===== src/rtl/wave_pwm_dac.sv =====
// wave_pwm_dac
//
// Converts a 5-bit sample stream from the upstream signal generator into a
// PWM bit stream. One PWM frame is 32 clock cycles; the sample is latched
// once per frame at the frame boundary. The high time per frame equals the
// latched sample (duty = sample/32).
//
// Compile-time option:
//   WAVE_PWM_CENTER_ALIGN_EN  undefined -> edge-aligned pulse (high at k < duty)
//                             defined   -> centre-aligned pulse
//                                          (high at lo <= k < lo+duty,
//                                           lo = (32-duty)>>1)
//
// Ports:
//   clk           in   single clock, rising edge
//   rst_n         in   asynchronous active-low reset
//   en            in   run enable
//   wave_in[4:0]  in   unsigned sample (0..31)
//   wave_valid    in   wave_in holds a usable sample this cycle
//   pwm_out       out  registered PWM bit stream
//   frame_start   out  one-cycle pulse in the first cycle of every frame
//   sample_stale  out  one-cycle pulse (first cycle of a frame) when the
//                      preceding boundary found wave_valid low
//   duty_q[4:0]   out  duty applied to the current frame
//
// FSM states:
//   state   | meaning
//   --------+------------------------------------------------------------
//   ST_IDLE | disabled (en low or just out of reset); cnt parked at 0,
//           | outputs low, duty_q held
//   ST_RUN  | frames running; cnt advances 0..31 and wraps
//
// All outputs are flops. The comb logic computes the values the outputs
// must show in the *next* cycle from the next counter and next duty, so
// the registered pwm_out lines up exactly with cnt in the same cycle.

module wave_pwm_dac (
  input  logic       clk,
  input  logic       rst_n,
  input  logic       en,
  input  logic [4:0] wave_in,
  input  logic       wave_valid,
  output logic       pwm_out,
  output logic       frame_start,
  output logic       sample_stale,
  output logic [4:0] duty_q
);

  typedef enum logic [0:0] {
    ST_IDLE = 1'b0,
    ST_RUN  = 1'b1
  } state_t;

  localparam logic [4:0] CNT_LAST = 5'd31;

  state_t     state_q;
  state_t     state_d;
  logic [4:0] cnt_q;
  logic [4:0] cnt_d;
  logic [4:0] duty_d;
  logic       pwm_d;
  logic       frame_start_d;
  logic       sample_stale_d;
  logic       boundary;

  // Pulse shape: is position k of a frame high for the given duty?
  function automatic logic pwm_hit(input logic [4:0] k, input logic [4:0] duty);
`ifdef WAVE_PWM_CENTER_ALIGN_EN
    logic [5:0] lo;
    logic [5:0] hi_end;
    lo     = (6'd32 - {1'b0, duty}) >> 1;
    hi_end = lo + {1'b0, duty};
    return ({1'b0, k} >= lo) && ({1'b0, k} < hi_end);
`else
    return k < duty;
`endif
  endfunction

  // The only cycle in which wave_in / wave_valid are looked at.
  assign boundary = (state_q == ST_RUN) && (cnt_q == CNT_LAST) && en;

  // State register (plus counter, duty and output flops)
  always_ff @(posedge clk or negedge rst_n) begin
    if (!rst_n) begin
      state_q      <= ST_IDLE;
      cnt_q        <= 5'd0;
      duty_q       <= 5'd0;
      pwm_out      <= 1'b0;
      frame_start  <= 1'b0;
      sample_stale <= 1'b0;
    end else begin
      state_q      <= state_d;
      cnt_q        <= cnt_d;
      duty_q       <= duty_d;
      pwm_out      <= pwm_d;
      frame_start  <= frame_start_d;
      sample_stale <= sample_stale_d;
    end
  end

  // Next-state logic
  always_comb begin
    state_d = ST_IDLE;
    cnt_d   = 5'd0;
    duty_d  = duty_q;
    if (en) begin
      state_d = ST_RUN;
      // Coming out of idle starts a fresh frame at 0; while running the
      // counter advances and wraps 31 -> 0 through natural overflow.
      if (state_q == ST_RUN) begin
        cnt_d = cnt_q + 5'd1;
      end
    end
    if (boundary && wave_valid) begin
      duty_d = wave_in;
    end
  end

  // Output logic: values registered into the output flops at the next edge
  always_comb begin
    frame_start_d  = 1'b0;
    sample_stale_d = 1'b0;
    pwm_d          = 1'b0;
    if (en) begin
      frame_start_d = (cnt_d == 5'd0);
      pwm_d         = pwm_hit(cnt_d, duty_d);
    end
    sample_stale_d = boundary && !wave_valid;
  end

endmodule


===== config.mk =====
export PLATFORM = ihp-sg13g2
export DESIGN_NAME = wave_pwm_dac
export DESIGN_NICKNAME = d
export VERILOG_FILES = /design/src/rtl/wave_pwm_dac.sv
export SDC_FILE = /design/constraint.sdc
export NUM_CORES = 1
export LEC_CHECK = 0
export ABC_AREA = 1
export BUFFER_PORTS_ARGS = -buffer_cell sg13g2_buf_2
export CORE_AREA = 18 18 81 84
export DETAILED_ROUTE_END_ITERATION = 8
export DIE_AREA = 0 0 99 102
export GPL_TIMING_DRIVEN = 1
export PLACE_DENSITY = 0.57
export SYNTH_ARGS = -nofsm -noshare
export SYNTH_HDL_FRONTEND = slang
export SYNTH_SLANG_ARGS = --single-unit
export TNS_END_PERCENT = 1

===== constraint.sdc =====
create_clock -name clk -period 3.25 [get_ports clk]
set_input_delay 0.4875 -clock clk [delete_from_list [all_inputs] [get_ports clk]]
set_output_delay 0.4875 -clock clk [all_outputs]
set_load 0.03 [all_outputs]

# [After elaboration in Yosys (flattened, before gate mapping)]
# Cells that the tools add are included.
[word_totals] register_bits=14 output_inout_bits=8
[classes] reduce_logical=6 order_cmp=1 muxes=6 eq_ne=1 add_sub_neg=1
[ops] cell="$mux 5" n=3
[ops] cell="$add 5x1->5 const B" n=1
[ops] cell="$eq 5x5->1 const B" n=1
[ops] cell="$logic_not 5->1" n=1
[ops] cell="$lt 5x5->1" n=1
[ops] cell="$logic_and 1x1->1" n=4
[ops] cell="$mux 1" n=3
[ops] cell="$logic_not 1->1" n=1

# [Logic depth before layout (Yosys ltp)]
# Gate-level depths: netlist (run 1).
[logic_depth] ltp_word=7 ltp_mapped=9

# [Worst setup path after synthesis (run 1)]
# OpenSTA, ideal clock, no wires.
[synth_path] path_type="input-to-reg" start="input port en" end="register pwm_out" slack_ps=1874 setup_ps=122 arrival_time_ps=1254 t_required_ps=3128 path_stages=9 cell_sequence="nand2_1 inv_1 nand3_1 nand2_1 nand2_1 nor2b_1 nor2_1 a21oi_2 a21oi_2"
[synth_via] elab_chain_cells=5 word_cells_on_any_way=6 cone_classes="order compare (1); mux (3); reduce/logical (2)"
[synth_lines] element="start, declared" line_no="40" source="input logic en,"
[synth_lines] element="$logic_and 1x1->1" line_no="80" source="assign boundary = (state_q == ST_RUN) && (cnt_q == CNT_LAST) && en;"
[synth_lines] element="$logic_and 1x1->1" line_no="114" source="if (boundary && wave_valid) begin"
[synth_lines] element="$mux 5" line_no="114"
[synth_lines] element="named net duty_d[4]" line_no="60" source="logic [4:0] duty_d;"
[synth_lines] element="$lt 5x5->1" line_no="75" source="return k < duty;"
[synth_lines] element="$mux 1" line_no="124" source="if (en) begin"
[synth_lines] element="named net pwm_d" line_no="61" source="logic pwm_d;"
[synth_lines] element="end signal, assigned" line_no="95" source="pwm_out <= pwm_d;"
[synth_lines] element="end, declared" line_no="43" source="output logic pwm_out,"
# The timed path passes the listed nets, and every way through them passes these cells.

# [Worst setup path in the final report (run 1)]
# Same ends and word-level chain as after synthesis.

==> results of run 1 <==
-- area by class of cell --
cell class                      instances  share of cell area, %
Timing Repair Buffer                   17                   11.1
Multi-Input combinational cell         51                   32.9
Clock buffer                            3                   1.98
Sequential cell                        14                   50.0
Inverter                               10                   3.97
-- registers in the layout, indices dropped and copies added (netlist names) --
| register | cells |
|---|---|
| sample_stale | 1 |
| cnt_q | 5 |
| state_q | 1 |
| duty_q | 5 |
| pwm_out | 1 |
| frame_start | 1 |
-- per-stage QoR --
stage,total power [µW],hold slack (ns)
after floorplan,242,0.252
after global placement,249,0.275
after detailed placement,249,0.277
after CTS,298,0.299
after global routing,304,0.313
final,295,0.297
-- report_power, final --
part	total (µW)	internal [µW]	switching [µW]
clock network	50.8	18.6	32.1
logic	11.0	4.20	6.75
registers	233	232	0.931
total	295	255	39.8
-- logic make-up (layout without fill, tap and decap cells) --
kind of cell / Yosys count / in the layout / synth area share (%)
and+or+nand+nor: 46 / 46 / 33.2
DFF: 14 / 14 / 57.5
buffers and inverters: 10 / 30 / 4.57
AOI/OAI and AO/OA: 5 / 5 / 4.72
-- worst reg2reg max path, stage by stage, from the launching register on --
cell and delay (ns):
dfrbpq_1 0.24, nand3_1 0.16, nor3_2 0.22, nand3_1 0.29
nand2_1 0.11, nand2_2 0.08, nand2_1 0.04, nand2_1 0.07
a21oi_2 0.08, a21oi_2 0.05
-- synth_stat cells (all sizes together) --
cell type,n
a21oi,4
dfrbpq,14
inv,10
nand2,18
nand2b,2
nand3,6
nand4,4
nor2,9
nor2b,1
nor3,6
o21ai,1
-- routing by layer --
layer   track usage [%]  vias up  routed length, µm
Metal1                -      298                  -
Metal2             6.54      257                950
Metal3             5.83        6               1150
Metal4                0        0                 14
Metal5                0        -                  0
-- how the worst max path moves through the flow --
stage               endpoint  slack (ns)  depth (start not counted)  startpoint
finish               pwm_out        1.76                         10          en
global route         pwm_out        1.61                          9    cnt_q[0]
CTS                  pwm_out        1.77                         10          en
detailed placement   pwm_out        1.58                         10          en
global placement     pwm_out        1.59                         10          en
floorplan            pwm_out        1.87                          9          en
==> metrics.txt, run 1 <==
cells after synthesis 75; Placement Setup Slack 1.58 ns; Reg2Reg Depth 9; synthesized area 1190 µm²; Max Cap Violations 0; post-synth net total 84; worst endpoint data arrival time 1.56 ns; critical-path cell list buf_2 -> nand2_1 -> inv_1 -> nand3_1 -> nand2_1 -> nand2_2 -> nand2_1 -> nand2_1 -> a21oi_2 -> a21oi_2; DR WL/cell 22.3 µm; fillers between 200 and 300; FF-to-FF setup slack 1.81 ns; #FFs+latches synth 14; Initial DRC Count 11; Post-CTS Hold Buffers 0; Residual DRC 0; multi-input logic area 452 µm²; worst IR drop on VDD just over 0.9 mV; first drt pass iteration count 5; critical path capture point type register; antenna violations before repair 0; area taken by flip-flops and latches 686 µm²; Rows 17; RSZ-0062 raised after global routing no; Well-Tap Cells 0; fin cells 95; DP Area 1340 µm²; Synth area leaders dfrbpq_1, nand2_1, nor2_1; Via density 5.91; max_slew headroom 90.1%; GRT Overall Usage 3.09%; final wirelength 2120 µm; global-route wire length before repair 3390 µm; vias in the first global route 589; TritonCTS Sinks 14; Reg-to-Reg End pwm_out; commonest non-fill, non-tap cells in the layout buf_2, nand2_1, dfrbpq_1; Worst Clk Skew about 0.0048 ns; DR vias 561; ant diodes 0; Clock Latency Late Sink 0.17 ns; routability cong. 0.504; sequential share of the synthesized area a little under three fifths; Chip Height 102 µm; Startpoint Class input port; fin. max-slew vios 0; final worst path period need 1.49 ns; H-tree levels 1; Slew @ Worst Pin 0.248 ns; full die area a little over 10000 µm²; grt total ovfl 0; CTS tree done; Hold Path End frame_start; final core utilization 34.2%; IO Port Bufs 16; post-CTS resize count 0; HPWL Detailed 1710 µm; post-route ant nets 0; cell mode on critical path nand2_1; post-synth top area share 57.5%; max frequency 671 MHz; Hold Startpoint state_q; Final period util 45.9%; pin count of the biggest net entering global routing 9; Final Net Count between 100 and 150; library cells used by synthesis 15; share of cells above drive strength 1 around a quarter; die width 99 µm; Synth area leader dfrbpq_1; Reg clk slew, reported paths 0.08 ns; Num CTS Buffers 3; Worst Path Buf+Inv 2; status completed; worst flop-to-flop path startpoint cnt_q[0]; Ports 17; Core Area 4010 µm²; Root Buffer buf_2; hold path depth 1; Finished Cell Area around 1400 µm²; Slowest-stage cell, CP nand3_1; cell family with most CP delay simple AND/OR/NAND/NOR gates; initial core utilization ~30%; area grow syn2layout 15.1%; Worst Path Required 3.32 ns; syn_area_per_cell between 15 and 20 µm²; fin worst setup slack 1.76 ns; Fin. Hold Viols 0; # Post-CTS Setup Buffers 0; CP peak stage delay about 0.25 ns; Yosys warning total 1; PD cells 215 nW/µm²; P_leak 0.166 µW; pins over their fanout limit 0; Hold Crit Class register to register; Setup-failing EPs final 0; most common cell after layout, fill and taps aside buf_2; crit-path max FO 7; maximum clock insertion buffer count 2; setup TNS 0 ns; Critical Setup Path Class input port to register; Placed Instances 92
Power figures use the tool's default switching activity.
==> run 2: changes to the inputs <==
==> constraint.sdc (replaced) <==
create_clock -name clk -period 1.5 [get_ports clk]
set_input_delay 0.225 -clock clk [delete_from_list [all_inputs] [get_ports clk]]
set_output_delay 0.225 -clock clk [all_outputs]
set_load 0.03 [all_outputs]
==> metrics.txt, run 2 (synthesis results as in run 1) <==
Residual DRC 0 (unchanged); Metal3 routed WL 1120 µm (was 1150 µm); DR vias 550 (was 561); worst IR drop on VDD 1.81 mV (was 0.915 mV); critical-path cell list nand3_1 -> nor3_2 -> buf_1 -> nand4_1 -> nand3_1 -> nand2_1 -> nor2_1 -> nand2_2 -> a21oi_2 (was buf_2 -> nand2_1 -> inv_1 -> nand3_1 -> nand2_1 -> nand2_2 -> nand2_1 -> nand2_1 -> a21oi_2 -> a21oi_2); worst endpoint data arrival time 1.33 ns (was 1.56 ns); Setup-failing EPs final 0 (unchanged); H-tree levels 1 (unchanged); Hold Crit Class input port to register (was register to register); status completed (unchanged); post-CTS resize count 0 (unchanged); vias in the first global route 610 (was 589); Initial DRC Count 40 (was 11); Well-Tap Cells 0 (unchanged); commonest non-fill, non-tap cells in the layout buf_2, nand2_1, dfrbpq_1 (unchanged); Final Net Count 109 (was 106); GRT Overall Usage 3.29% (was 3.09%); Reg clk slew, reported paths 0.08 ns (about the same); HPWL Detailed 1690 µm (was 1710 µm); fin. max-slew vios 0 (unchanged); Critical Setup Path Class register to register (was input port to register); ant diodes 0 (unchanged); WL Metal4 10 µm (was 14 µm); post-route ant nets 0 (unchanged); pin count of the biggest net entering global routing 9 (unchanged); maximum clock insertion buffer count 2 (unchanged); Hold Slack 0.155 ns (was 0.297 ns); grt total ovfl 0 (unchanged); CTS tree done (unchanged); global-route wire length before repair 3620 µm (was 3390 µm); P_leak 0.165 µW (was 0.166 µW); initial core utilization 29.7% (unchanged); crit-path max FO 6 (was 7); cell mode on critical path nand3_1 (was nand2_1); Fin. Hold Viols 0 (unchanged); pins over their fanout limit 0 (unchanged); Via density 5.61 (was 5.91); DR WL/cell 21.4 µm (was 22.3 µm); Startpoint Class register (was input port); final worst path period need 1.28 ns; Worst Path Required 1.55 ns (was 3.32 ns); die width 99 µm (unchanged); Max Cap Violations 0 (unchanged); fillers 274 (was 280); IO Port Bufs 16 (unchanged); RSZ-0062 raised after global routing no (unchanged); Regs by FF count cnt_q: 5 flops, duty_q: 5 flops (unchanged); share of cells above drive strength 1 26.5% (was 26.3%); max frequency 781 MHz; CP peak stage delay 0.23 ns (was 0.25 ns); Ports 17 (unchanged); Slew @ Worst Pin 0.228 ns (was 0.248 ns); critical path capture point type register (unchanged); TritonCTS Sinks 14 (unchanged); full die area 10100 µm² (unchanged); PD cells 458 nW/µm² (was 215 nW/µm²); Metal2 wire length 967 µm (was 950 µm); Chip Height 102 µm (unchanged); first drt pass iteration count 4 (was 5); max_slew headroom 90.9% (was 90.1%); setup TNS 0 ns (unchanged); final wirelength 2100 µm (was 2120 µm); Core Area 4010 µm² (unchanged); routability cong. 0.497 (was 0.504); most common cell after layout, fill and taps aside buf_2 (unchanged); Clock Latency Late Sink 0.18 ns (was 0.17 ns); Rows 17 (unchanged); Num CTS Buffers 3 (unchanged); area grow syn2layout 17.5% (was 15.1%); antenna violations before repair 0 (unchanged); Final period util 85.4%; Worst Clk Skew 0.0119 ns (was 0.00477 ns); Slowest-stage cell, CP dfrbpq_1 (was nand3_1); Root Buffer buf_2 (unchanged)
## run 2: changes by cell type in the layout (fill, tap and decap cells not counted), sizes merged
cell | before | now
buf | 20 | 23
## run 2: report_power, final
part / switching [µW] / total [µW] / internal, µW
combinational: 14.8 / 24.4 / 9.51
sequential: 1.75 / 505 / 503
clock: 71.5 / 112 / 40.3
total: 88.1 / 641 / 553
## run 2: path summary, 6_finish.rpt
path / from / endpoint / slack [ns] / depth (start not counted)
min in group asynchronous: rst_n / duty_q[3] / 0.28 / 1
setup / recovery: cnt_q[0] / pwm_out / 0.22 / 9
setup reg to reg: cnt_q[0] / pwm_out / 0.22 / 9
hold reg to reg: state_q / frame_start / 0.30 / 1
hold / removal: en / state_q / 0.16 / 1
max in group asynchronous: rst_n / duty_q[0] / 0.92 / 2
## run 2: cell type report
class,count,area (µm²),share of cell area [%]
clock buffer,3,27.2,1.94
inverter,10,54.4,3.89
multi-input combinational,51,452,32.3
sequential,14,686,49.0
timing repair buffer,20,181,13.0
## run 2: what timing repair did
item	in CTS	in global routing
hold buffers	0	0
setup endpoints to repair	0	1
setup buffers	0	1
## run 2: layer usage
| metal | up-vias | part of all wire, % | GRT usage [%] |
|---|---|---|---|
| Metal1 | 300 | - | - |
| Metal2 | 246 | 46 | 6.86 |
| Metal3 | 4 | 53 | 6.28 |
| Metal4 | 0 | 0.48 | 0 |
| Metal5 | - | 0 | 0 |
## run 2: stage by stage
step,instances,utilization [%],setup slack [ns],power (µW),instance area (µm²)
finish,98,34.9,0.219,641,1400
floorplan,75,-,0.323,523,1190
global route,98,34.9,0.0275,660,1400
CTS,97,34.6,0.189,647,1390
global placement,94,33.9,0.232,540,1360
detailed placement,94,33.9,0.238,540,1360
## run 2: worst max-delay path: cells and delay by family, from the launching register on
| kind | cells | cell delay, ns |
|---|---|---|
| buf+inv | 1 | 0.15 |
| flops | 1 | 0.23 |
| compound gates | 1 | 0.06 |
| simple gates | 7 | 0.72 |
==> run 3: changes to the inputs <==
==> constraint.sdc (replaced) <==
create_clock -name clk -period 1.2 [get_ports clk]
set_input_delay 0.18 -clock clk [delete_from_list [all_inputs] [get_ports clk]]
set_output_delay 0.18 -clock clk [all_outputs]
set_load 0.03 [all_outputs]
==> metrics.txt, run 3 (synthesis results as in run 1) <==
Core Area 4010 µm² (unchanged); P_leak 0.161 µW (was 0.165 µW); Crit. path cell count 9 (unchanged); max frequency 840 MHz (was 781 MHz); worst endpoint data arrival time 1.24 ns (was 1.33 ns); vias in the first global route 627 (was 610); Metal3 routed WL 1110 µm (was 1120 µm); routability cong. 0.512 (was 0.497); fillers 270 (was 274); first drt pass iteration count 4 (unchanged); final worst path period need 1.19 ns (was 1.28 ns); fin. max-slew vios 0 (unchanged); HPWL Detailed 1730 µm (was 1690 µm); Well-Tap Cells 0 (unchanged); hold path depth 1 (unchanged); fin worst setup slack 0.00890 ns (was 0.219 ns); Slowest-stage cell, CP dfrbpq_2 (was dfrbpq_1); post-route ant nets 0 (unchanged); Clock Latency Late Sink 0.17 ns (was 0.18 ns); RSZ-0062 raised after global routing yes (was no); pin count of the biggest net entering global routing 9 (unchanged); Worst Clk Skew 0.00567 ns (was 0.0119 ns); Ports 17 (unchanged); critical path capture point type register (unchanged); Post-CTS Hold Buffers 0 (unchanged); pins over their fanout limit 0 (unchanged); IO Port Bufs 16 (unchanged); Slew @ Worst Pin 0.219 ns (was 0.228 ns); cell family with most CP delay simple AND/OR/NAND/NOR gates (unchanged); Max Cap Violations 0 (unchanged); ant diodes 0 (unchanged); most common cell after layout, fill and taps aside buf_2 (unchanged); crit-path max FO 5 (was 6); Num CTS Buffers 3 (unchanged); Worst Path Buf+Inv 1 (unchanged); Critical Setup Path Class register to register (unchanged); Rows 17 (unchanged); Chip Height 102 µm (unchanged); Final period util 99.3% (was 85.4%); Hold Crit Class input port to register (unchanged); CTS tree done (unchanged); final wirelength 2170 µm (was 2100 µm); die width 99 µm (unchanged); H-tree levels 1 (unchanged); Regs by FF count cnt_q: 5 flops, duty_q: 5 flops (unchanged); Worst Path Required 1.25 ns (was 1.55 ns); PD cells 528 nW/µm² (was 458 nW/µm²); Setup-failing EPs final 0 (unchanged); antenna violations before repair 0 (unchanged); Metal2 wire length 1040 µm (was 967 µm); status completed (unchanged); Top Metal Used Metal4 (unchanged); CP peak stage delay 0.21 ns (was 0.23 ns); Initial DRC Count 21 (was 40); global-route wire length before repair 3560 µm (was 3620 µm); Placement Setup Slack 0.0203 ns (was 0.238 ns); Reg2Reg Depth 9 (unchanged); worst IR drop on VDD 4.23 mV (was 1.81 mV); commonest non-fill, non-tap cells in the layout buf_2, dfrbpq_1, nand2_2 (was buf_2, nand2_1, dfrbpq_1); WL Metal4 19 µm (was 10 µm); critical-path cell list nand3_1 -> nor3_2 -> buf_2 -> nand4_1 -> nand2_2 -> nor2_2 -> nor2_2 -> a21oi_2 -> a21oi_2 (was nand3_1 -> nor3_2 -> buf_1 -> nand4_1 -> nand3_1 -> nand2_1 -> nor2_1 -> nand2_2 -> a21oi_2); initial core utilization 29.7% (unchanged); Residual DRC 0 (unchanged); TritonCTS Sinks 14 (unchanged); full die area 10100 µm² (unchanged); Fin. Hold Viols 0 (unchanged); maximum clock insertion buffer count 2 (unchanged); Via density 5.33 (was 5.61); max_slew headroom 91.3% (was 90.9%); Reg clk slew, reported paths 0.08 ns (about the same); Root Buffer buf_2 (unchanged); power consumption 800 µW (was 641 µW); Final Net Count 117 (was 109); Startpoint Class register (unchanged); GRT Overall Usage 3.18% (was 3.29%); grt total ovfl 0 (unchanged); DR WL/cell 20.5 µm (was 21.4 µm); share of cells above drive strength 1 40.6% (was 26.5%); DR vias 565 (was 550); area grow syn2layout 26.9% (was 17.5%)
[run 3: worst paths after layout]
check	start	endpoint	slack [ns]
setup reg to reg	cnt_q[1]	pwm_out	0.009
hold reg to reg	state_q	frame_start	0.29
hold / removal	en	state_q	0.10
setup / recovery	cnt_q[1]	pwm_out	0.009
max in group asynchronous	rst_n	duty_q[1]	0.66
min in group asynchronous	rst_n	cnt_q[1]	0.24
[run 3: report_power, final]
| part | switching, µW | total (µW) | internal, µW |
|---|---|---|---|
| registers | 1.78 | 631 | 629 |
| logic | 18.8 | 31.3 | 12.5 |
| clock network | 86.8 | 137 | 50.4 |
[run 3: area by class of cell]
cell class | instances | area [µm²] | area share [%]
clock buffer | 3 | 27.2 | 1.80
inverter | 10 | 54.4 | 3.60
multi-input combinational | 51 | 506 | 33.5
sequential | 14 | 688 | 45.4
timing repair buffer | 28 | 238 | 15.7
[run 3: worst reg2reg max path: stages (launching register included)]
cell and delay (ns):
dfrbpq_2 0.21, nand3_1 0.12, nor3_2 0.13, buf_2 0.13, nand4_1 0.16, nand2_2 0.09
nor2_2 0.05, nor2_2 0.06, a21oi_2 0.07, a21oi_2 0.07
[run 3: per-stage QoR]
| step | hold slack [ns] | cell area (µm²) | TNS (ns) | util (%) | std cells |
|---|---|---|---|---|---|
| 2_1_floorplan | 0.212 | 1190 | 0 | - | 75 |
| 6_report | 0.104 | 1510 | 0 | 37.7 | 106 |
| 3_3_place_gp | 0.273 | 1400 | 0 | 34.8 | 99 |
| 3_5_place_dp | 0.269 | 1400 | 0 | 34.8 | 99 |
| 4_1_cts | 0.0978 | 1430 | 0 | 35.7 | 103 |
| 5_1_grt | 0.0884 | 1510 | -0.122 | 37.7 | 106 |
[run 3: layer usage]
| layer | global-route usage (%) | up-vias |
|---|---|---|
| Metal2 | 6.54 | 243 |
| Metal5 | 0 | - |
| Metal3 | 6.17 | 4 |
| Metal1 | - | 318 |
| Metal4 | 0 | 0 |
[run 3: repair_timing]
item | 4_1_cts | 5_1_grt
resized for setup | 0 | 17
cloned | 0 | 0
endpoints found under the setup margin | 1 | 1
setup buffers | 1 | 3
pin swaps | 0 | 12
